`src/rtl/conv_8b_32b.sv`:
```
// conv_8b_32b: 8-bit to 32-bit deserializer on the byte-rate clock.
// Collects four consecutive valid bytes MSB-first (first byte -> [31:24]) and
// presents the word for four clk_4f cycles (one clk_f period).
//
// Ports:
//   clk_4f    in   1   byte-rate clock, rising edge
//   reset     in   1   synchronous active-high reset
//   data_in   in   8   incoming byte
//   valid_in  in   1   data_in holds a valid byte this cycle
//   data_out  out  32  assembled word, INVALID_DATA while valid_out=0
//   valid_out out  1   data_out holds a complete word
//   frame_err out  1   one-cycle pulse when a partial word is aborted
//   byte_cnt  out  2   next byte slot to fill (bytes currently held)
module conv_8b_32b #(
    parameter logic [31:0] INVALID_DATA = 32'h0000_0000
) (
    input  logic        clk_4f,
    input  logic        reset,
    input  logic [7:0]  data_in,
    input  logic        valid_in,
    output logic [31:0] data_out,
    output logic        valid_out,
    output logic        frame_err,
    output logic [1:0]  byte_cnt
);

    typedef enum logic [0:0] {StIdle, StCollect} state_e;

    state_e      state_q, state_d;
    logic [1:0]  cnt_q, cnt_d;
    logic [31:0] shift_q, shift_d;
    logic [31:0] word_q, word_d;
    logic        valid_q, valid_d;
    logic [1:0]  hold_q, hold_d;
    logic        ferr_q, ferr_d;
    logic        complete;

    // 4th byte of a word sampled this edge
    assign complete = (state_q == StCollect) && valid_in && (cnt_q == 2'd3);

    // State register
    always_ff @(posedge clk_4f) begin
        if (reset) begin
            state_q <= StIdle;
        end else begin
            state_q <= state_d;
        end
    end

    // Next-state logic
    always_comb begin
        state_d = state_q;
        unique case (state_q)
            StIdle:    if (valid_in) state_d = StCollect;
            StCollect: if (!valid_in || cnt_q == 2'd3) state_d = StIdle;
            default:   state_d = StIdle;
        endcase
    end

    // Datapath and output-window next state
    always_comb begin
        shift_d = shift_q;
        cnt_d   = cnt_q;
        ferr_d  = 1'b0;
        word_d  = word_q;
        valid_d = valid_q;
        hold_d  = hold_q;

        if (valid_in) begin
            if (complete) begin
                shift_d = '0;
                cnt_d   = 2'd0;
            end else begin
                case (cnt_q)
                    2'd0: shift_d[31:24] = data_in;
                    2'd1: shift_d[23:16] = data_in;
                    2'd2: shift_d[15:8]  = data_in;
                    2'd3: shift_d[7:0]   = data_in;
                endcase
                cnt_d = cnt_q + 2'd1;
            end
        end else if (state_q == StCollect) begin
            // Abort: drop the partial word; the output window is left alone
            ferr_d  = 1'b1;
            shift_d = '0;
            cnt_d   = 2'd0;
        end

        // A completion always reloads the window, even mid-window
        if (complete) begin
            word_d  = {shift_q[31:8], data_in};
            valid_d = 1'b1;
            hold_d  = 2'd3;
        end else if (valid_q) begin
            if (hold_q == 2'd0) begin
                valid_d = 1'b0;
                word_d  = INVALID_DATA;
            end else begin
                hold_d = hold_q - 2'd1;
            end
        end
    end

    // Datapath registers
    always_ff @(posedge clk_4f) begin
        if (reset) begin
            cnt_q   <= 2'd0;
            shift_q <= '0;
            word_q  <= INVALID_DATA;
            valid_q <= 1'b0;
            hold_q  <= 2'd0;
            ferr_q  <= 1'b0;
        end else begin
            cnt_q   <= cnt_d;
            shift_q <= shift_d;
            word_q  <= word_d;
            valid_q <= valid_d;
            hold_q  <= hold_d;
            ferr_q  <= ferr_d;
        end
    end

    // Outputs
    always_comb begin
        data_out  = valid_q ? word_q : INVALID_DATA;
        valid_out = valid_q;
        frame_err = ferr_q;
        byte_cnt  = cnt_q;
    end

endmodule

```
`config.mk`:
```
export PLATFORM = asap7
export DESIGN_NAME = conv_8b_32b
export DESIGN_NICKNAME = d
export VERILOG_FILES = /design/src/rtl/conv_8b_32b.sv
export SDC_FILE = /design/constraint.sdc
export NUM_CORES = 1
export LEC_CHECK = 0
export BUFFER_PORTS_ARGS = -buffer_cell BUFx2_ASAP7_75t_R
export CORE_UTILIZATION = 55
export CORNER = BC
export CTS_CLUSTER_DIAMETER = 5
export DETAILED_ROUTE_END_ITERATION = 6
export PLACE_DENSITY = 0.85
export REMOVE_ABC_BUFFERS = 1
export SLEW_MARGIN = 20
export SYNTH_ARGS = -nofsm -noshare
export SYNTH_HDL_FRONTEND = slang
export SYNTH_SLANG_ARGS = --single-unit
```
`constraint.sdc`:
```
# times in ps, capacitances in fF
create_clock -name clk_4f -period 211 [get_ports clk_4f]
set_clock_uncertainty 15 [all_clocks]
set_input_delay 10.55 -clock clk_4f [delete_from_list [all_inputs] [get_ports clk_4f]]
set_output_delay 10.55 -clock clk_4f [all_outputs]
set_load 5 [all_outputs]
```
==> impl_metrics.env, run 1 <==
export IMPL_die_w_um=10.6
export IMPL_r2r_cells=4
export IMPL_placed_area_um2=44.7
export IMPL_path_cells="BUFx3 > NOR2x1 > BUFx2"
export IMPL_register_area_um2=18.4
export IMPL_area_growth_pct=20.7
export IMPL_num_vias=3138
export IMPL_p_sw_mw=0.216
export IMPL_post_cts_setup_buffers=0
export IMPL_combPwrFrac_pct=9.5
export IMPL_cellInternalPower_mw=0.708
export IMPL_p_seq_share_pct=50.2
export IMPL_yosysWarnings=1
export IMPL_gr_usage_all_layers_pct=8.75
export IMPL_synth_area_per_cell_um2=0.133
export IMPL_grt_pass1_vias=2882
export IMPL_synthFlopType="DFFHQNx1"
export IMPL_row_count=31
export IMPL_r2r_slack_ps=13
export IMPL_reg2reg_to="word_q[0]$_SDFFE_PP0P_"
export IMPL_cp_arrival_ps=173
export IMPL_r2r_start="byte_cnt[1]$_SDFFE_PP0P_"
export IMPL_drtIter0Drc=104
export IMPL_cts_buffer_depth=2
export IMPL_clockPowerShare_pct=40.3
export IMPL_coreArea_um2=71.9
export IMPL_startpoint_type="flop"
export IMPL_post_route_util_pct=68.8
export IMPL_finalNetCount=398
export IMPL_clock_latency_ps=45
export IMPL_synth_top_cell_area_share_pct=44.9
export IMPL_n_antenna_cell=0
export IMPL_antenna_left=0
export IMPL_cts_htree_levels=3
export IMPL_overflow=0
export IMPL_fin_total_pwr_mw=0.924
export IMPL_drv_slew=0
export IMPL_ctsRootBufferMaster="BUFx2"
export IMPL_path_delay_family="buffers and inverters"
export IMPL_totalWireLength_um=763
export IMPL_dp_hpwl_um=494
export IMPL_max_stage_delay_ps=48
export IMPL_synthCells=309
export IMPL_ys_top_cells_by_area="DFFHQNx1 (45%), NOR2x1 (16%), AO32x1 (14%)"
export IMPL_routabilityCongestion=0.533
export IMPL_drv_cap=0
export IMPL_ys_seq_area_share_pct=44.9
export IMPL_clk_pin_slew_worst_paths_ps=23
export IMPL_crit_start="valid_out$_SDFF_PP0_"
export IMPL_fmax_ghz=5.03
export IMPL_yosys_top_cells_count="NOR2x1 (73), DFFHQNx1 (63), AO32x1 (48)"
export IMPL_grt_start_max_net_pins=36
export IMPL_ys_ff_latch=63
export IMPL_dpl_worst_slack_ps=25.0
export IMPL_worst_path_buf_inv=2
export IMPL_numCtsBuffers=9
export IMPL_grt_pass1_wl_mm=1.28
export IMPL_die_area_um2=113
export IMPL_leakagePower_nw=29.3
export IMPL_hold_worst_slack_ps=1.36
export IMPL_io_pins=47
export IMPL_die_h_um=10.6
export IMPL_finalSetupViolCount=0
export IMPL_crit_type="flop to primary output"
export IMPL_initial_core_util_pct=57.0
export IMPL_dr_pass1_iters=4
export IMPL_tightest_slew_ps=115
export IMPL_synth_most_common_cell="NOR2x1"
export IMPL_wl_per_cell_um=1.68
export IMPL_crit_path_end_kind="primary output"
export IMPL_synth_area_um2=41.0
export IMPL_maxSlewHeadroom_pct=64.1
export IMPL_crit_fanout=18
export IMPL_design_area_um2=49.4
export IMPL_fillCellCount=362
export IMPL_fin_ws_ps=12.2
export IMPL_yosysTopAreaCell="DFFHQNx1"
export IMPL_vias_per_cell=6.91
export IMPL_max_vdd_ir_drop_v=0.00411
export IMPL_drc=0
export IMPL_synthArstFlopShare_pct=0
export IMPL_cts_tree="built"
export IMPL_finalCritPeriodShare_pct=94.2
export IMPL_cp_depth=3
export IMPL_rsz0062_at_grt="false"
export IMPL_hold_viol=0
export IMPL_hp_class="input pin to flop"
export IMPL_netSwitchingFraction_pct=23.3
export IMPL_clkSinkCount=63
export IMPL_io_buffers=46
export IMPL_synth_cell_types=22
export IMPL_critPathRequiredTime_ps=185
export IMPL_multi_input_area_um2=18.7
export IMPL_p_per_area_nw_per_um2=18700
export IMPL_period_needed_ps=199
export IMPL_drive_gt1_share_pct=40.1
export IMPL_cp_slowest_cell="DFFHQNx1"
export IMPL_worstSetupEndpoint="data_out[0]"
export IMPL_status="finished, final reports clean"
[state kept, by name, indices dropped and copies added (netlist names)]
signal,count
shift_q,24
frame_err,1
byte_cnt,2
state_q,1
hold_q,2
word_q,32
valid_out,1
[stage by stage]
step	cells	TNS (ps)
floorplan	281	-1842
global placement	400	0
detailed placement	400	0
CTS	454	0
global route	454	0
finish	454	0
[layer usage]
layer | track usage [%] | routed length, um | vias to the layer above | part of all wire [%]
M7 | 0 | 0 | - | 0
M6 | 0 | 0 | 0 | 0
M5 | 3.81 | 32 | 0 | 4.2
M4 | 2.50 | 65 | 38 | 8.5
M3 | 17.9 | 391 | 200 | 51
M2 | 18.5 | 274 | 1651 | 36
M1 | - | - | 1249 | -
[layout by cell type, fill, tap and decap left out]
cell type	n
OAI21x1	1
OA211x2	1
INVx1	32
BUFx4f	2
BUFx3	10
OA33x2	1
NAND2x1	2
OA31x2	1
NOR2x1	73
BUFx2	94
DFFHQNx1	63
OA21x2	21
AND2x2	10
AND3x1	11
AOI21x1	1
OR2x2	1
AO21x1	1
BUFx6f	1
INVx2	2
AO32x1	48
OA221x2	1
BUFx12	4
OR3x1	3
AO33x2	8
[logic make-up (layout without fill, tap and decap cells)]
kind of cell | after synthesis | after routing | share of synthesized area, %
and+or+nand+nor | 100 | 100 | 21.4
AOI/OAI and AO/OA | 84 | 84 | 24.3
DFF | 63 | 63 | 44.9
buffers and inverters | 62 | 145 | 9.51
[layout make-up]
| class | instances | area share [%] |
|---|---|---|
| Clock buffer | 16 | 3.83 |
| Inverter | 34 | 3.07 |
| Multi-Input combinational cell | 184 | 37.8 |
| Sequential cell | 63 | 37.2 |
| Tap cell | 62 | 3.66 |
| Timing Repair Buffer | 95 | 14.5 |
[power by group through the flow]
stage          registers, mW  clock network (mW)  logic [mW]
2_1_floorplan          0.485                   0      0.0435
3_3_place_gp           0.482                   0      0.0728
3_5_place_dp           0.482                   0      0.0735
4_1_cts                0.464               0.371      0.0868
5_1_grt                0.464               0.387      0.0912
6_report               0.464               0.373      0.0875
[worst reg2reg max path, stage delays in order, from the launching register on]
cell and delay (ps):
DFFHQNx1 52, OR2x2 22, OA33x2 49, AO32x1 48, BUFx2 14
[worst min-delay path by stage]
stage / cells past startpoint / to / start
after floorplan: 1 / byte_cnt[0]$_SDFFE_PP0P_ / reset
after global placement: 2 / word_q[3]$_SDFFE_PP0P_ / data_in[3]
after detailed placement: 2 / word_q[7]$_SDFFE_PP0P_ / data_in[7]
after CTS: 4 / frame_err$_SDFF_PP0_ / valid_in
after global routing: 5 / word_q[5]$_SDFFE_PP0P_ / data_in[5]
final: 3 / shift_q[26]$_SDFFE_PP0P_ / valid_in
[what timing repair did]
item,4_1_cts,5_1_grt
hold endpoints to repair,36,0
hold buffers,38,0
setup endpoints to repair,0,1
gates resized for setup,0,1
(Power assumes the default switching activity.)
==> run 2: changes to the inputs <==
--- a/config.mk
+++ b/config.mk
@@ -6,13 +6,14 @@
 export NUM_CORES = 1
 export LEC_CHECK = 0
 export BUFFER_PORTS_ARGS = -buffer_cell BUFx2_ASAP7_75t_R
+export CORE_ASPECT_RATIO = 1.2
 export CORE_UTILIZATION = 55
 export CORNER = BC
 export CTS_CLUSTER_DIAMETER = 5
 export DETAILED_ROUTE_END_ITERATION = 6
 export PLACE_DENSITY = 0.85
 export REMOVE_ABC_BUFFERS = 1
-export SLEW_MARGIN = 20
+export SLEW_MARGIN = 15
 export SYNTH_ARGS = -nofsm -noshare
 export SYNTH_HDL_FRONTEND = slang
 export SYNTH_SLANG_ARGS = --single-unit
==> impl_metrics.env, run 2 (synthesis results as in run 1) <==
export IMPL_drive_gt1_share_pct=40.4
export IMPL_gr_usage_all_layers_pct=8.36
export IMPL_max_vdd_ir_drop_v=0.00424
export IMPL_leakagePower_nw=29.5
export IMPL_drv_cap=0
export IMPL_fmax_ghz=4.85
export IMPL_ctsRootBufferMaster="BUFx2"
export IMPL_initial_core_util_pct=57.0
export IMPL_die_w_um=9.88
export IMPL_critPathRequiredTime_ps=240
export IMPL_fin_total_pwr_mw=0.915
export IMPL_cts_tree="built"
export IMPL_max_stage_delay_ps=58
export IMPL_row_count=34
export IMPL_crit_fanout=32
export IMPL_finalSetupViolCount=0
export IMPL_grt_pass1_wl_mm=1.26
export IMPL_finalCritPeriodShare_pct=97.8
export IMPL_biggestRegsByFlops="word_q (32), shift_q (24)"
export IMPL_dp_hpwl_um=507
export IMPL_clkSinkCount=63
export IMPL_drtIter0Drc=72
export IMPL_die_area_um2=113
export IMPL_hp_class="input pin to flop"
export IMPL_dr_pass1_iters=2
export IMPL_drv_slew=0
export IMPL_period_needed_ps=206
export IMPL_m4_length_um=78
export IMPL_finalNetCount=400
export IMPL_n_antenna_cell=0
export IMPL_clock_latency_ps=44
export IMPL_fin_ws_ps=4.61
export IMPL_status="finished, final reports clean"
export IMPL_routabilityCongestion=0.516
export IMPL_coreArea_um2=71.9
export IMPL_totalWireLength_um=781
export IMPL_numCtsBuffers=9
export IMPL_fillCellCount=360
export IMPL_io_buffers=46
export IMPL_grt_start_max_net_pins=48
export IMPL_cts_buffer_depth=2
export IMPL_cts_htree_levels=3
export IMPL_placed_area_um2=45.1
export IMPL_overflow=0
export IMPL_post_route_util_pct=69.3
export IMPL_drc=0
export IMPL_clk_pin_slew_worst_paths_ps=23
export IMPL_area_growth_pct=21.6
export IMPL_p_per_area_nw_per_um2=18400
export IMPL_vias_per_cell=6.75
export IMPL_antenna_left=0
export IMPL_tightest_slew_ps=100
export IMPL_crit_path_end_kind="flop"
export IMPL_top_register="word_q"
export IMPL_die_h_um=11.5
export IMPL_wl_m2_um=271
export IMPL_path_cells="OR2x2 > OA33x2 > AO32x1 > BUFx2"
export IMPL_grt_pass1_vias=2949
export IMPL_multi_input_area_um2=18.7
export IMPL_register_area_um2=18.4
export IMPL_cp_arrival_ps=236
export IMPL_hold_worst_slack_ps=2.55
export IMPL_final_common_cell="BUFx2"
export IMPL_hold_viol=0
export IMPL_dpl_worst_slack_ps=16.7
export IMPL_maxSlewHeadroom_pct=68.7
export IMPL_largest_register_ffs=32
export IMPL_num_vias=3119
export IMPL_io_pins=47
export IMPL_crit_type="flop to flop"
export IMPL_cp_slowest_cell="DFFHQNx1"
export IMPL_startpoint_type="flop"
export IMPL_wl_per_cell_um=1.69
export IMPL_most_common_layout_cells="BUFx2 (93), NOR2x1 (73), DFFHQNx1 (62), AO32x1 (48), INVx1 (33)"
export IMPL_wl_m3_um=403
export IMPL_design_area_um2=49.8
export IMPL_rsz0062_at_grt="false"
## run 2: layout make-up
cell class | count | area share [%]
multi-input cells | 184 | 37.5
flip-flops and latches | 63 | 36.9
repair buffers | 97 | 14.8
well taps | 68 | 3.98
clock buffers | 16 | 3.75
inverters | 34 | 3.02
## run 2: final timing paths
path / from / to / slack, ps / depth (start not counted)
worst max-delay path: byte_cnt[0]$_SDFFE_PP0P_ / word_q[7]$_SDFFE_PP0P_ / 5 / 4
worst min-delay path: data_in[0] / word_q[0]$_SDFFE_PP0P_ / 3 / 5
worst max register to register: byte_cnt[0]$_SDFFE_PP0P_ / word_q[7]$_SDFFE_PP0P_ / 5 / 4
worst min register to register: shift_q[26]$_SDFFE_PP0P_ / word_q[26]$_SDFFE_PP0P_ / 29 / 2
## run 2: worst max-delay path, delay by kind of cell (launching register included)
| family | cells | cell delay, ps |
|---|---|---|
| DFF | 1 | 58 |
| buffers and inverters | 1 | 14 |
| AOI/OAI and AO/OA | 2 | 88 |
| and+or+nand+nor | 1 | 25 |
## run 2: where the power goes
part           leakage, nW  switching, mW  internal (mW)
combinational         17.7         0.0509         0.0378
sequential            10.4        0.00492          0.459
clock                 1.47          0.161          0.202
## run 2: per-layer routing
metal	vias to the layer above	share of wire, %	GRT usage (%)
M7	-	0	0
M6	0	0	0
M5	0	3.5	3.12
M4	34	10	2.86
M3	195	52	18.1
M2	1637	35	16.4
M1	1253	-	-
## run 2: through the flow
| stage | setup TNS, ps | std cells |
|---|---|---|
| after floorplan | -1842 | 281 |
| after global placement | 0 | 408 |
| after detailed placement | 0 | 408 |
| after CTS | 0 | 462 |
| after global routing | 0 | 462 |
| final | 0 | 462 |
## run 2: timing repair
action | CTS | global route
setup buffers | 1 | 0
endpoints found under the hold margin | 34 | 0
hold buffers | 37 | 0
gates resized for setup | 1 | 1
setup endpoints to repair | 1 | 2
==> run 3: changes to the inputs <==
--- a/config.mk
+++ b/config.mk
@@ -9,6 +9,7 @@
 export CORE_ASPECT_RATIO = 1.2
 export CORE_UTILIZATION = 55
 export CORNER = BC
+export CTS_BUF_LIST = BUFx16f_ASAP7_75t_R
 export CTS_CLUSTER_DIAMETER = 5
 export DETAILED_ROUTE_END_ITERATION = 6
 export PLACE_DENSITY = 0.85
==> impl_metrics.env, run 3 (synthesis results as in run 1) <==
export IMPL_dr_pass1_iters=4
export IMPL_die_w_um=9.88
export IMPL_ctsRootBufferMaster="BUFx16f"
export IMPL_initial_core_util_pct=57.0
export IMPL_row_count=34
export IMPL_hold_worst_slack_ps=1.85
export IMPL_clk_pin_slew_worst_paths_ps=8
export IMPL_dpl_worst_slack_ps=16.7
export IMPL_clock_latency_ps=36
export IMPL_cp_slowest_cell="DFFHQNx1"
export IMPL_totalWireLength_um=770
export IMPL_cts_buffer_depth=2
export IMPL_numCtsBuffers=9
export IMPL_crit_type="flop to primary output"
export IMPL_clockPowerShare_pct=53.8
export IMPL_clkSinkCount=63
export IMPL_cts_hold_buf=18
export IMPL_gr_usage_all_layers_pct=8.42
export IMPL_io_pins=47
export IMPL_post_cts_setup_buffers=0
export IMPL_fin_total_pwr_mw=1.20
export IMPL_hp_class="input pin to flop"
export IMPL_final_cells=442
export IMPL_combPwrFrac_pct=6.9
export IMPL_finalCritPeriodShare_pct=96.9
export IMPL_antenna_left=0
export IMPL_fmax_ghz=4.89
export IMPL_drtIter0Drc=84
export IMPL_dp_hpwl_um=507
export IMPL_worst_path_buf_inv=4
export IMPL_design_area_um2=50.0
export IMPL_worstSetupEndpoint="byte_cnt[1]"
export IMPL_r2r_start="byte_cnt[0]$_SDFFE_PP0P_"
export IMPL_coreArea_um2=71.9
export IMPL_largest_register_ffs=32
export IMPL_dp_cells=408
export IMPL_cp_arrival_ps=179
export IMPL_max_stage_delay_ps=51
export IMPL_biggestRegsByFlops="word_q (32), shift_q (24)"
export IMPL_hold_depth=4
export IMPL_crit_fanout=9
export IMPL_critPathRequiredTime_ps=185
export IMPL_grt_start_max_net_pins=48
export IMPL_startpoint_type="flop"
export IMPL_path_delay_family="buffers and inverters"
export IMPL_routabilityCongestion=0.516
export IMPL_period_needed_ps=204
export IMPL_crit_start="byte_cnt[1]$_SDFFE_PP0P_"
export IMPL_finalNetCount=380
export IMPL_grt_pass1_vias=2901
export IMPL_path_cells="BUFx3 > INVx1 > BUFx3 > BUFx2"
export IMPL_cts_resized_gates=0
export IMPL_io_buffers=46
export IMPL_cp_depth=4
export IMPL_n_antenna_cell=0
export IMPL_tightest_slew_ps=104
export IMPL_leakagePower_nw=30.2
export IMPL_num_vias=3031
export IMPL_hold_viol=0
export IMPL_vias_per_cell=6.86
export IMPL_p_sw_mw=0.265
export IMPL_fin_ws_ps=6.61
export IMPL_drc=0
export IMPL_maxSlewHeadroom_pct=67.4
export IMPL_reg2reg_to="word_q[21]$_SDFFE_PP0P_"
export IMPL_cts_tree="built"
export IMPL_drive_gt1_share_pct=36.6
export IMPL_die_area_um2=113
export IMPL_final_common_cell="NOR2x1"
export IMPL_r2r_slack_ps=17
export IMPL_overflow=0
export IMPL_finalSetupViolCount=0
export IMPL_cts_htree_levels=3
export IMPL_area_growth_pct=22.0
export IMPL_drv_cap=0
export IMPL_crit_path_end_kind="primary output"
export IMPL_cp_common_cell="BUFx3"
export IMPL_placed_area_um2=45.1
export IMPL_wl_per_cell_um=1.74
export IMPL_most_common_layout_cells="NOR2x1 (73), BUFx2 (64), DFFHQNx1 (63), AO32x1 (48), INVx1 (34)"
export IMPL_grt_pass1_wl_mm=1.25
export IMPL_rsz0062_at_grt="false"
export IMPL_p_seq_share_pct=39.3
export IMPL_status="finished, final reports clean"
export IMPL_cellInternalPower_mw=0.938
export IMPL_die_h_um=11.5
export IMPL_p_per_area_nw_per_um2=24100
export IMPL_netSwitchingFraction_pct=22.0
export IMPL_top_register="word_q"
export IMPL_r2r_cells=3
export IMPL_max_vdd_ir_drop_v=0.00824
export IMPL_drv_slew=0
## run 3: cell types whose count changed in the layout (fill, tap and decap cells not counted)
cell / change
INVx1: +1
BUFx2: -29
BUFx12: -1
INVx2: +5
DFFHQNx2: -1
BUFx4f: -5
DFFHQNx1: +1
BUFx24: -1
BUFx16f: +10
## run 3: layer usage
layer  part of all wire, %  vias up  GRT usage, %  wire [um]
M1                       -     1213             -          -
M2                      34     1575          16.5        262
M3                      52      206          17.9        398
M4                      10       37          2.40         77
M5                     4.2        0          4.02         32
M6                       0        0             0          0
M7                       0        -             0          0
## run 3: power groups by stage
stage / Combinational [mW] / Clock, mW / Sequential, mW
after floorplan: 0.0435 / 0 / 0.485
after global placement: 0.0738 / 0 / 0.483
after detailed placement: 0.0746 / 0 / 0.483
after CTS: 0.0821 / 0.648 / 0.473
after global routing: 0.0857 / 0.664 / 0.473
final: 0.0829 / 0.647 / 0.473
## run 3: final cells by class
type                       instances  area, um^2
fill                             352        21.9
multi-input combinational        184        18.7
sequential                        63        18.4
timing repair buffer              77        5.86
clock buffer                      10        3.21
tap                               68        1.98
inverter                          34        1.50
clock inverter                     6       0.335
## run 3: worst min path at each step
stage | startpoint | to | slack, ps
floorplan | reset | byte_cnt[0]$_SDFFE_PP0P_ | -10
global placement | data_in[6] | word_q[6]$_SDFFE_PP0P_ | 15
detailed placement | data_in[7] | word_q[7]$_SDFFE_PP0P_ | 15
CTS | data_in[0] | word_q[0]$_SDFFE_PP0P_ | 0.4
global route | data_in[1] | word_q[1]$_SDFFE_PP0P_ | 1
finish | data_in[1] | word_q[1]$_SDFFE_PP0P_ | 2
## run 3: tightest hold or removal path: cells and delay by family
| family | cells | cell delay (ps) |
|---|---|---|
| buf+inv | 3 | 36 |
| compound gates | 1 | 16 |
## run 3: per-stage QoR
step	TNS (ps)	utilization (%)
6_report	0	69.5
5_1_grt	0	69.5
2_1_floorplan	-1842	-
3_5_place_dp	0	62.7
4_1_cts	0	69.5
3_3_place_gp	0	62.7
